File: config.mk
export PLATFORM = asap7
export DESIGN_NAME = uart_tx_arbiter
export DESIGN_NICKNAME = d
export VERILOG_FILES = /design/src/rtl/uart_tx_arbiter.sv
export SDC_FILE = /design/constraint.sdc
export NUM_CORES = 1
export LEC_CHECK = 0
export BUFFER_PORTS_ARGS = -buffer_cell BUFx3_ASAP7_75t_R
export CAP_MARGIN = 10
export CORE_ASPECT_RATIO = 0.9
export CORE_MARGIN = 3
export CORE_UTILIZATION = 57
export CORNER = BC
export DETAILED_ROUTE_END_ITERATION = 10
export GPL_TIMING_DRIVEN = 0
export PLACE_DENSITY_LB_ADDON = 0.15
export REMOVE_ABC_BUFFERS = 1
export SYNTH_ARGS = -nofsm -noshare
export SYNTH_HDL_FRONTEND = slang
export SYNTH_SLANG_ARGS = --single-unit
export TNS_END_PERCENT = 100
File: constraint.sdc
# times in ps, capacitances in fF
create_clock -name Clk -period 230 [get_ports Clk]
set_clock_uncertainty 10 [all_clocks]
set_input_delay 23 -clock Clk [delete_from_list [all_inputs] [get_ports Clk]]
set_output_delay 23 -clock Clk [all_outputs]
set_load 3 [all_outputs]
File: src/rtl/uart_tx_arbiter.sv
`default_nettype none
// ============================================================================
// Module   : uart_tx_arbiter
// Brief    : Shares one 8N1 UART transmitter between two requesters (A, B)
//            with round-robin arbitration. Each frame latches one byte.
// Revision : 1.0 - initial release
// ============================================================================
module uart_tx_arbiter #(
   parameter logic [9:0] CLKS_PER_BIT = 10'd694
) (
   input  logic       Clk,
   input  logic       Reset,
   input  logic       ReqA,
   input  logic [7:0] DataA,
   output logic       AckA,
   input  logic       ReqB,
   input  logic [7:0] DataB,
   output logic       AckB,
   output logic       Tx,
   output logic       Busy
);

   typedef enum logic [1:0] {
      S_IDLE  = 2'd0,
      S_START = 2'd1,
      S_DATA  = 2'd2,
      S_STOP  = 2'd3
   } state_t;

   localparam logic [9:0] c_reload = CLKS_PER_BIT - 10'd1;

   state_t      r_state;
   logic [9:0]  r_cnt;
   logic [2:0]  r_idx;
   logic [7:0]  r_data;
   logic        r_last_b;
   logic        r_tx;
   logic        r_busy;
   logic        r_acka;
   logic        r_ackb;

   logic        w_grant_a;
   logic        w_grant_b;
   logic        w_bit_end;

   // Round-robin: on a tie the requester that was not served last wins.
   assign w_grant_a = ReqA & (~ReqB | r_last_b);
   assign w_grant_b = ReqB & (~ReqA | ~r_last_b);
   assign w_bit_end = (r_cnt == 10'd0);

   // Arbitration, bit timing and serialisation; all outputs registered.
   always_ff @(posedge Clk or negedge Reset) begin
      if (!Reset) begin
         r_state  <= S_IDLE;
         r_cnt    <= c_reload;
         r_idx    <= 3'd0;
         r_data   <= 8'd0;
         r_last_b <= 1'b1;
         r_tx     <= 1'b1;
         r_busy   <= 1'b0;
         r_acka   <= 1'b0;
         r_ackb   <= 1'b0;
      end else begin
         // Acks are single-cycle: any grant re-asserts them below.
         r_acka <= 1'b0;
         r_ackb <= 1'b0;
         case (r_state)
            S_IDLE: begin
               r_cnt <= c_reload;
               r_idx <= 3'd0;
               r_tx  <= 1'b1;
               if (w_grant_a) begin
                  r_data   <= DataA;
                  r_acka   <= 1'b1;
                  r_last_b <= 1'b0;
                  r_tx     <= 1'b0;
                  r_busy   <= 1'b1;
                  r_state  <= S_START;
               end else if (w_grant_b) begin
                  r_data   <= DataB;
                  r_ackb   <= 1'b1;
                  r_last_b <= 1'b1;
                  r_tx     <= 1'b0;
                  r_busy   <= 1'b1;
                  r_state  <= S_START;
               end
            end
            S_START: begin
               if (w_bit_end) begin
                  r_cnt   <= c_reload;
                  r_tx    <= r_data[0];
                  r_state <= S_DATA;
               end else begin
                  r_cnt <= r_cnt - 10'd1;
               end
            end
            S_DATA: begin
               if (w_bit_end) begin
                  r_cnt <= c_reload;
                  if (r_idx == 3'd7) begin
                     r_idx   <= 3'd0;
                     r_tx    <= 1'b1;
                     r_state <= S_STOP;
                  end else begin
                     r_idx <= r_idx + 3'd1;
                     r_tx  <= r_data[r_idx + 3'd1];
                  end
               end else begin
                  r_cnt <= r_cnt - 10'd1;
               end
            end
            S_STOP: begin
               // After STOP the block always spends one cycle in IDLE.
               if (w_bit_end) begin
                  r_cnt   <= c_reload;
                  r_tx    <= 1'b1;
                  r_busy  <= 1'b0;
                  r_state <= S_IDLE;
               end else begin
                  r_cnt <= r_cnt - 10'd1;
               end
            end
            default: begin
               r_state <= S_IDLE;
               r_tx    <= 1'b1;
               r_busy  <= 1'b0;
            end
         endcase
      end
   end

   assign Tx   = r_tx;
   assign Busy = r_busy;
   assign AckA = r_acka;
   assign AckB = r_ackb;

endmodule
`default_nettype wire
==> results.cfg, run 1 <==
[run_status]
status = finished, final reports clean

[detailed_routing]
ant_nets = 0
totalWireLength_um = 428
m2_length_um = 144
routed-wl-m4_um = 70
vias = 1572
drt_pass1_iterations = 3
routedWlPerCell_um = 1.63
vias_per_cell = 6.00
wl_m3_um = 194
drc_errors = 0
drtIter0Drc = 106

[worst_setup_path]
critPathMaxStageDelay_ps = 58
cp_max_fo = 7
r2r-end = r_idx[0]
arrival_ps = 233
required_ps = 245
cp_num_buf_inv = 0
r2r_start = r_cnt[5]
cp-start-kind = flop
cp-end-kind = flop
cp_slowest_cell = DFFASRHQNx1
worstSetupPathType = reg -> reg
r2r_slack_ps = 11
rr_worst_depth = 5
crit_chain = AND5x2 -> AND4x1 -> AND2x4 -> AND3x1 -> AO221x2
path_delay_family = simple AND/OR/NAND/NOR gates

[power_and_ir_drop]
switching_share_pct = 36.9
p_per_area_nw_per_um2 = 23000
p_sw_mw = 0.240
seqPwrFrac_pct = 44.5
p_comb_share_pct = 41.5
cellLeakagePower_nw = 13.7
peakVddDrop_v = 0.00660
p_int_mw = 0.410
pwr-share-clk_pct = 14.0

[clocking]
cts.sinks = 28
clockBufferDepth = 2
cts.clk_slew.worst_paths_ps = 34
clockRootBuffer = BUFx2
worstSkewPairLatency_ps = 38
numCtsBuffers = 3
htreeDepth = 1
cts_tree = built
cts-resized-gates = 0

[sta]
fin_setup_tns_ps = 0
final.min_clock_period_ps = 219
tightest_slew_ps = 101
finalMaxSlewViolations = 0
hold_viol = 0
fin_crit_sh_pct = 95.1
rsz0062_at_grt = no
max_freq_mhz = 4570
setup_ws_ps = 11.2
hold_ws_ps = 0.598
setup_viol = 0
slew_headroom_pct = 68.4

[floorplanning]
coreArea_um2 = 37.4
die-width_um = 12.6
die_area_um2 = 151
num_rows = 21
dieHeight_um = 12.0
io_pins = 24
initial_core_util_pct = 60.2

[finish]
stdcell_count = 262
diodes = 0
syn_to_final_growth_pct = 25.3
drive_gt1_share_pct = 37.3
layout.nets = 241

[placement]
hpwl_um = 328
port_buffers = 23
pre_cts_ws_ps = 19.1
post-place-cells = 238
gp_congestion = 0.472

[hold_path]
min_path_cells = 4
min_to = r_data[4]
hold_path_class = in -> reg
min_from = DataB[4]

[synth]
synth_cell_type_count = 28
synth_seq_cells = 28
syn-cell-area_um2 = 22.5
synth_top_flop_cell = DFFASRHQNx1
synth_cells = 152
ys_seq_area_share_pct = 47.2
synth.avg_cell_area_um2 = 0.148
async_reset_ff_share_pct = 100
synth_warnings = 1

[global_routing]
grt_usage_pct = 3.48
grt_pass1_wl_um = 695
grt_pass1_vias = 1438
grt_max_degree = 24
grt_overflow = 0

[run]
drv_cap = 0
-- logic make-up after synthesis --
family	count (synthesis)	synth area share, %
compound gates	41	20.6
xor+xnor	6	4.28
buf+inv	27	6.68
flops	28	47.2
other cells	1	0.194
simple gates	49	21.1
-- worst register-to-register path, delay by kind of cell (launching register included) --
| family | cells | stage delay (ps) |
|---|---|---|
| simple gates | 4 | 121 |
| compound gates | 1 | 16 |
| flops | 1 | 58 |
-- state kept, by name, indices dropped and copies added (netlist names) --
register,flops
r_last_b,1
r_data,8
Busy,1
AckB,1
r_cnt,10
Tx,1
r_idx,3
r_state,2
AckA,1
-- cell type report --
type | instances | area (um^2)
fill | 205 | 9.17
tie | 28 | 1.22
inverter | 21 | 0.919
tap | 42 | 1.22
multi-input combinational | 96 | 10.3
timing repair buffer | 43 | 3.47
clock buffer | 4 | 0.394
sequential | 28 | 10.6
-- what timing repair did --
action | 4_1_cts | 5_1_grt
hold buffers | 17 | 3
setup buffers | 0 | 0
hold endpoints to repair | 37 | 3
-- metrics by stage --
stage	utilization [%]	power (mW)	instance area (um^2)
after floorplan	-	0.500	23.1
after global placement	70.5	0.545	26.3
after detailed placement	70.5	0.550	26.3
after CTS	74.9	0.650	28.0
after global routing	75.4	0.672	28.2
final	75.4	0.650	28.2
-- layout by cell type (no fill, tap or decap), types with 7 or more instances in the layout --
master,synthesis,routed
BUFx2,4,23
AND3x1,7,7
TIEHIx1,1,28
AND2x2,7,7
NOR2x1,7,7
DFFASRHQNx1,28,28
INVx1,21,21
AOI21x1,11,11
BUFx3,0,23
AO21x1,8,8
NAND2x1,18,18
OA211x2,10,10
-- power groups by stage --
| stage | Sequential (mW) | Clock [mW] | Combinational [mW] |
|---|---|---|---|
| after floorplan | 0.287 | 0 | 0.212 |
| after global placement | 0.294 | 0 | 0.252 |
| after detailed placement | 0.295 | 0 | 0.255 |
| after CTS | 0.289 | 0.0914 | 0.269 |
| after global routing | 0.293 | 0.0964 | 0.283 |
| final | 0.289 | 0.0912 | 0.269 |
-- worst max-delay path by stage --
stage          cells past startpoint  endpoint     start
4_1_cts                            5  r_idx[0]  r_cnt[5]
2_1_floorplan                      5  r_idx[0]  r_cnt[5]
3_5_place_dp                       5  r_idx[0]  r_cnt[5]
5_1_grt                            5  r_idx[0]  r_cnt[5]
6_report                           5  r_idx[0]  r_cnt[5]
3_3_place_gp                       5  r_idx[0]  r_cnt[5]
-- Yosys cell counts (2+ instances only) --
cell	count	area [um^2]
NAND2x1	18	1.57
OA21x2	5	0.510
NOR2x1	7	0.612
OR2x2	2	0.175
INVx1	21	0.919
AND3x1	7	0.612
AND2x2	7	0.612
BUFx2	4	0.292
AO221x1	2	0.292
XOR2x2	5	0.802
AOI21x1	11	1.28
OA211x2	10	1.17
AO21x1	8	0.700
AND4x1	2	0.204
AO32x1	2	0.233
BUFx6f	2	0.292
DFFASRHQNx1	28	10.6
-- routing by layer --
metal	GRT usage, %	share of wire (%)
M2	6.92	34
M3	6.53	45
M4	2.53	16
M5	1.07	4.2
M6	0	0
M7	0	0
Power figures use the tool's default switching activity.
==> inputs of run 2 (changes only) <==
--- a/config.mk
+++ b/config.mk
@@ -13,8 +13,10 @@
 export CORNER = BC
 export DETAILED_ROUTE_END_ITERATION = 10
 export GPL_TIMING_DRIVEN = 0
+export HOLD_SLACK_MARGIN = 2.0
 export PLACE_DENSITY_LB_ADDON = 0.15
 export REMOVE_ABC_BUFFERS = 1
+export SETUP_SLACK_MARGIN = 50.0
 export SYNTH_ARGS = -nofsm -noshare
 export SYNTH_HDL_FRONTEND = slang
 export SYNTH_SLANG_ARGS = --single-unit
==> results.cfg, run 2 (same netlist as run 1, synthesis figures left out) <==
[run_status]
status = finished, final reports clean

[finish]
top_regs = r_cnt: 10 flops, r_data: 8 flops, r_idx: 3 flops
layout.nets = 261
mostFrequentLayoutCells = 41 x BUFx3, 28 x DFFASRHQNx1, 28 x TIEHIx1
diodes = 0
layout_commonest_cell = BUFx3
multi_input_area_um2 = 10.5
post-route-util_pct = 81.0
fill_cells = 180
syn_to_final_growth_pct = 34.5
largest_reg_flops = 10
seq_area_um2 = 10.6
top_register = r_cnt
drive_gt1_share_pct = 44.2

[placement]
port_buffers = 23
gp_congestion = 0.472
pre_cts_ws_ps = 19.1
hpwl_um = 328

[floorplanning]
num_rows = 21
die_area_um2 = 151
dieHeight_um = 12.0
die-width_um = 12.6
initial_core_util_pct = 60.2
coreArea_um2 = 37.4
io_pins = 24

[global_routing]
grt_usage_pct = 3.80
grt_pass1_wl_um = 752
grt_pass1_vias = 1534
grt_max_degree = 29
grt_overflow = 0

[worst_setup_path]
r2r_slack_ps = 42
cp-start-kind = flop
worstSetupStartpoint = r_cnt[4]
cp_max_fo = 4
required_ps = 245
arrival_ps = 203
r2r_start = r_cnt[4]
cp-end-kind = flop
worstSetupPathType = reg -> reg

[power_and_ir_drop]
p_comb_share_pct = 45.8
p_sw_mw = 0.252
total_power_mw = 0.688
p_per_area_nw_per_um2 = 22700
p_int_mw = 0.436
pwr-share-clk_pct = 13.4
cellLeakagePower_nw = 16.3
peakVddDrop_v = 0.00601
seqPwrFrac_pct = 40.8
switching_share_pct = 36.6

[clocking]
cts_tree = built
clockBufferDepth = 2
cts.sinks = 28
cts.clk_slew.worst_paths_ps = 35
worstSkewPairLatency_ps = 39
htreeDepth = 1
numCtsBuffers = 3
clockRootBuffer = BUFx2

[detailed_routing]
routedWlPerCell_um = 1.68
totalWireLength_um = 475
vias_per_cell = 6.14
drtIter0Drc = 98
drc_errors = 0
vias = 1731
drt_pass1_iterations = 2
ant_nets = 0

[sta]
slew_headroom_pct = 67.6
setup_ws_ps = 41.9
fin_crit_sh_pct = 81.8
hold_viol = 0
final.min_clock_period_ps = 188
max_freq_mhz = 5320
setup_viol = 0
tightest_slew_ps = 104
fin_setup_tns_ps = 0
finalMaxSlewViolations = 0
rsz0062_at_grt = yes

[run]
drv_cap = 0

[hold_path]
hold_path_class = in -> async
run 2: cell types whose count changed in the layout (fill, tap and decap cells not counted), sizes merged:
cell,before,now
BUF,47,67
run 2: final cells by class:
cell class | count | share of cell area, %
multi-input combinational | 96 | 34.8
inverter | 21 | 3.04
sequential | 28 | 35.1
tie | 28 | 4.05
clock buffer | 4 | 1.30
timing repair buffer | 63 | 17.6
tap | 42 | 4.05
run 2: final timing paths:
check                      endpoint  cells after the start
min reg2reg                      Tx                      1
min                        r_idx[0]                      3
min in group Clk               AckA                      4
max reg2reg                r_idx[2]                      5
max                        r_idx[2]                      5
max in group asynchronous        Tx                      3
run 2: metrics by stage:
stage          area, um^2  hold slack (ps)  instances
3_5_place_dp         26.3             22.0        238
2_1_floorplan        23.1            -12.8        173
4_1_cts              29.9             8.18        278
5_1_grt              30.3             6.03        282
6_report             30.3             5.36        282
3_3_place_gp         26.3             22.0        238
run 2: layer usage:
layer	GRT usage, %	routed length, um	up-vias
M5	1.24	22	0
M3	7.47	224	111
M2	7.33	154	948
M4	2.56	74	15
M1	-	-	657
M6	0	0	0
M7	0	0	-
run 2: worst max-delay path: stages (launching register included):
cell         delay (ps)
DFFASRHQNx1          50
AND5x2               32
AND4x2               33
BUFx6f               17
AND3x1               17
AO221x1              15
run 2: repair_timing:
item | in CTS | in global routing
setup buffers | 16 | 4
resized for setup | 5 | 0
pin swaps | 6 | 7
endpoints found under the hold margin | 37 | 0
setup endpoints to repair | 21 | 8
hold buffers | 20 | 0
run 2: power by group through the flow:
stage	combinational, mW	sequential (mW)	clock [mW]
final	0.315	0.281	0.0920
after CTS	0.300	0.281	0.0914
after floorplan	0.212	0.287	0
after global routing	0.328	0.284	0.0972
after global placement	0.252	0.294	0
after detailed placement	0.255	0.295	0
==> inputs of run 3 (changes only) <==
--- a/config.mk
+++ b/config.mk
@@ -5,6 +5,7 @@
 export SDC_FILE = /design/constraint.sdc
 export NUM_CORES = 1
 export LEC_CHECK = 0
+export ABC_AREA = 1
 export BUFFER_PORTS_ARGS = -buffer_cell BUFx3_ASAP7_75t_R
 export CAP_MARGIN = 10
 export CORE_ASPECT_RATIO = 0.9
==> constraint.sdc (replaced) <==
# times in ps, capacitances in fF
create_clock -name Clk -period 180 [get_ports Clk]
set_clock_uncertainty 10 [all_clocks]
set_input_delay 18 -clock Clk [delete_from_list [all_inputs] [get_ports Clk]]
set_output_delay 18 -clock Clk [all_outputs]
set_load 3 [all_outputs]
==> results.cfg, run 3 <==
[worst_setup_path]
r2r-end = r_idx[1]
cp-start-kind = flop
worstSetupPathType = reg -> reg
critPathMaxStageDelay_ps = 55
cp_slowest_cell = DFFASRHQNx1
required_ps = 195
arrival_ps = 203
path_delay_family = flip-flops
rr_worst_depth = 8
cp_num_buf_inv = 1
cp-end-kind = flop
cp_max_fo = 4
r2r_start = r_cnt[6]
r2r_slack_ps = -8
crit_chain = NAND2x1 -> NOR2x1 -> NAND2x2 -> NOR2x2 -> AOI21x1 -> BUFx3 -> OAI21x1 -> OAI21x1
crit_path_frequent_cell = OAI21x1

[floorplanning]
initial_core_util_pct = 61.2
dieHeight_um = 12.1
num_rows = 21
coreArea_um2 = 38.0
io_pins = 24
die-width_um = 12.7
die_area_um2 = 153

[clocking]
cts.clk_slew.worst_paths_ps = 34
clockBufferDepth = 2
htreeDepth = 1
clockRootBuffer = BUFx2
numCtsBuffers = 3
cts_tree = built
cts.sinks = 28
worstSkewPairLatency_ps = 39

[sta]
rsz0062_at_grt = yes
tightest_slew_ps = 113
finalMaxSlewViolations = 0
setup_viol = 11
hold_ws_ps = -2.09
slew_headroom_pct = 64.8
setup_ws_ps = -8.35
max_freq_mhz = 5310
fin_crit_sh_pct = 105
hold_viol = 3
final.min_clock_period_ps = 188

[synth]
synth_cells = 168
synth_seq_cells = 28
synth_area_leaders = DFFASRHQNx1 46%, AO21x1 7.2%, NAND2x1 6.0%, INVx1 5.6%, OAI21x1 5.5%
syn-cell-area_um2 = 23.2
synth_warnings = 1
synth_cell_type_count = 23
yosys.area.top_type = DFFASRHQNx1
ys_seq_area_share_pct = 45.7
ys_top_cells_by_count = 30 x INVx1, 28 x DFFASRHQNx1, 19 x AO21x1, 16 x NAND2x1, 14 x NOR2x1
synth.avg_cell_area_um2 = 0.138
synth.most_common_cell = INVx1
synth_top_flop_cell = DFFASRHQNx1
async_reset_ff_share_pct = 100
yosysTopAreaCellShare_pct = 45.7

[detailed_routing]
ant_nets = 0
routedWlPerCell_um = 2.10
vias_per_cell = 6.37
totalWireLength_um = 696
drt_pass1_iterations = 3
drtIter0Drc = 50
vias = 2107
drc_errors = 0

[run_status]
status = finished, violations left
violations = negative hold slack, negative setup slack

[finish]
design_area_um2 = 34.1
stdcell_count = 331
syn_to_final_growth_pct = 46.8
fill_cells = 113
drive_gt1_share_pct = 45.3
diodes = 0
top_regs = r_cnt: 10 flops, r_data: 8 flops, r_idx: 3 flops
post-route-util_pct = 89.8
layout.nets = 310
mostFrequentLayoutCells = 47 x BUFx3, 42 x BUFx2, 28 x DFFASRHQNx1, 28 x TIEHIx1, 25 x INVx1
top_register = r_cnt
largest_reg_flops = 10
layout_commonest_cell = BUFx3

[global_routing]
grt_usage_pct = 4.62
grt_pass1_wl_um = 922
grt_max_degree = 29
grt_overflow = 0
grt_pass1_vias = 1888

[power_and_ir_drop]
peakVddDrop_v = 0.0116
cellLeakagePower_nw = 18.5
p_per_area_nw_per_um2 = 37100
total_power_mw = 1.27

[placement]
place_area_um2 = 27.2
hpwl_um = 348
post-place-cells = 255
port_buffers = 23
gp_congestion = 0.494

[hold_path]
hold_path_class = in -> async

[run]
drv_cap = 0
[run 3: cell types whose count changed in the layout (fill, tap and decap cells not counted), sizes merged, moves of 7 or more]
cell | before | now
BUF | 67 | 98
INV | 21 | 33
AO21 | 8 | 19
OAI21 | 0 | 11
NOR2 | 8 | 17
OA211 | 10 | 2
OAI22 | 0 | 7
[run 3: stage by stage]
step / setup TNS, ps / worst slack, ps
2_1_floorplan: -311 / -30.6
3_5_place_dp: -700 / -48.8
4_1_cts: -13.9 / -3.58
3_3_place_gp: -640 / -44.9
6_report: -53.7 / -8.35
5_1_grt: -127 / -14.6
[run 3: how the worst max path moves through the flow]
stage          startpoint  endpoint  slack (ps)  cells after the start
3_3_place_gp     r_cnt[0]  r_idx[1]         -45                      8
3_5_place_dp     r_cnt[0]  r_idx[2]         -49                      8
6_report         r_cnt[6]  r_idx[1]          -8                      8
2_1_floorplan    r_cnt[0]  r_idx[1]         -31                      8
4_1_cts          r_cnt[0]  r_idx[1]          -4                      8
5_1_grt          r_cnt[1]  r_idx[1]         -15                      8
[run 3: area by class of cell]
| type | instances | area (um^2) | share of cell area, % |
|---|---|---|---|
| clock buffer | 4 | 0.394 | 1.15 |
| inverter | 33 | 1.66 | 4.88 |
| multi-input combinational | 102 | 10.8 | 31.8 |
| sequential | 28 | 10.6 | 31.1 |
| tap | 42 | 1.22 | 3.59 |
| tie | 28 | 1.22 | 3.59 |
| timing repair buffer | 94 | 8.12 | 23.8 |
[run 3: cell families (layout without fill, tap and decap cells)]
logic type             after synthesis  after routing  synth area share (%)
AOI/OAI and AO/OA                   55             56                  25.9
and+or+nand+nor                     46             46                  19.8
buffers and inverters               38            131                  8.41
DFF                                 28             28                  45.7
other                                1             28                 0.188
[run 3: repair_timing]
| action | 4_1_cts | 5_1_grt |
|---|---|---|
| pin swaps | 12 | 10 |
| hold endpoints to repair | 38 | 2 |
| cloned | 1 | 0 |
| setup buffers | 22 | 10 |
| endpoints found under the setup margin | 32 | 31 |
| hold buffers | 37 | 2 |
| gates resized for setup | 13 | 13 |
[run 3: worst reg2reg max path, stage delays in order, from the launching register on]
cell and delay (ps):
DFFASRHQNx1 55, NAND2x1 14, NOR2x1 12, NAND2x2 14, NOR2x2 12, AOI21x1 20
BUFx3 21, OAI21x1 9, OAI21x1 7
[run 3: power by group]
group          internal, mW  switching, mW
Combinational         0.379          0.384
Sequential            0.319         0.0653
Clock                0.0481         0.0704
[run 3: routing by layer]
metal  routed length, um  global-route usage [%]  vias to the layer above
M6                     0                       0                        0
M1                     -                       -                      752
M4                   120                    2.70                       47
M5                    41                    1.66                        0
M3                   345                    9.53                      207
M2                   189                    8.64                     1101
M7                     0                       0                        -
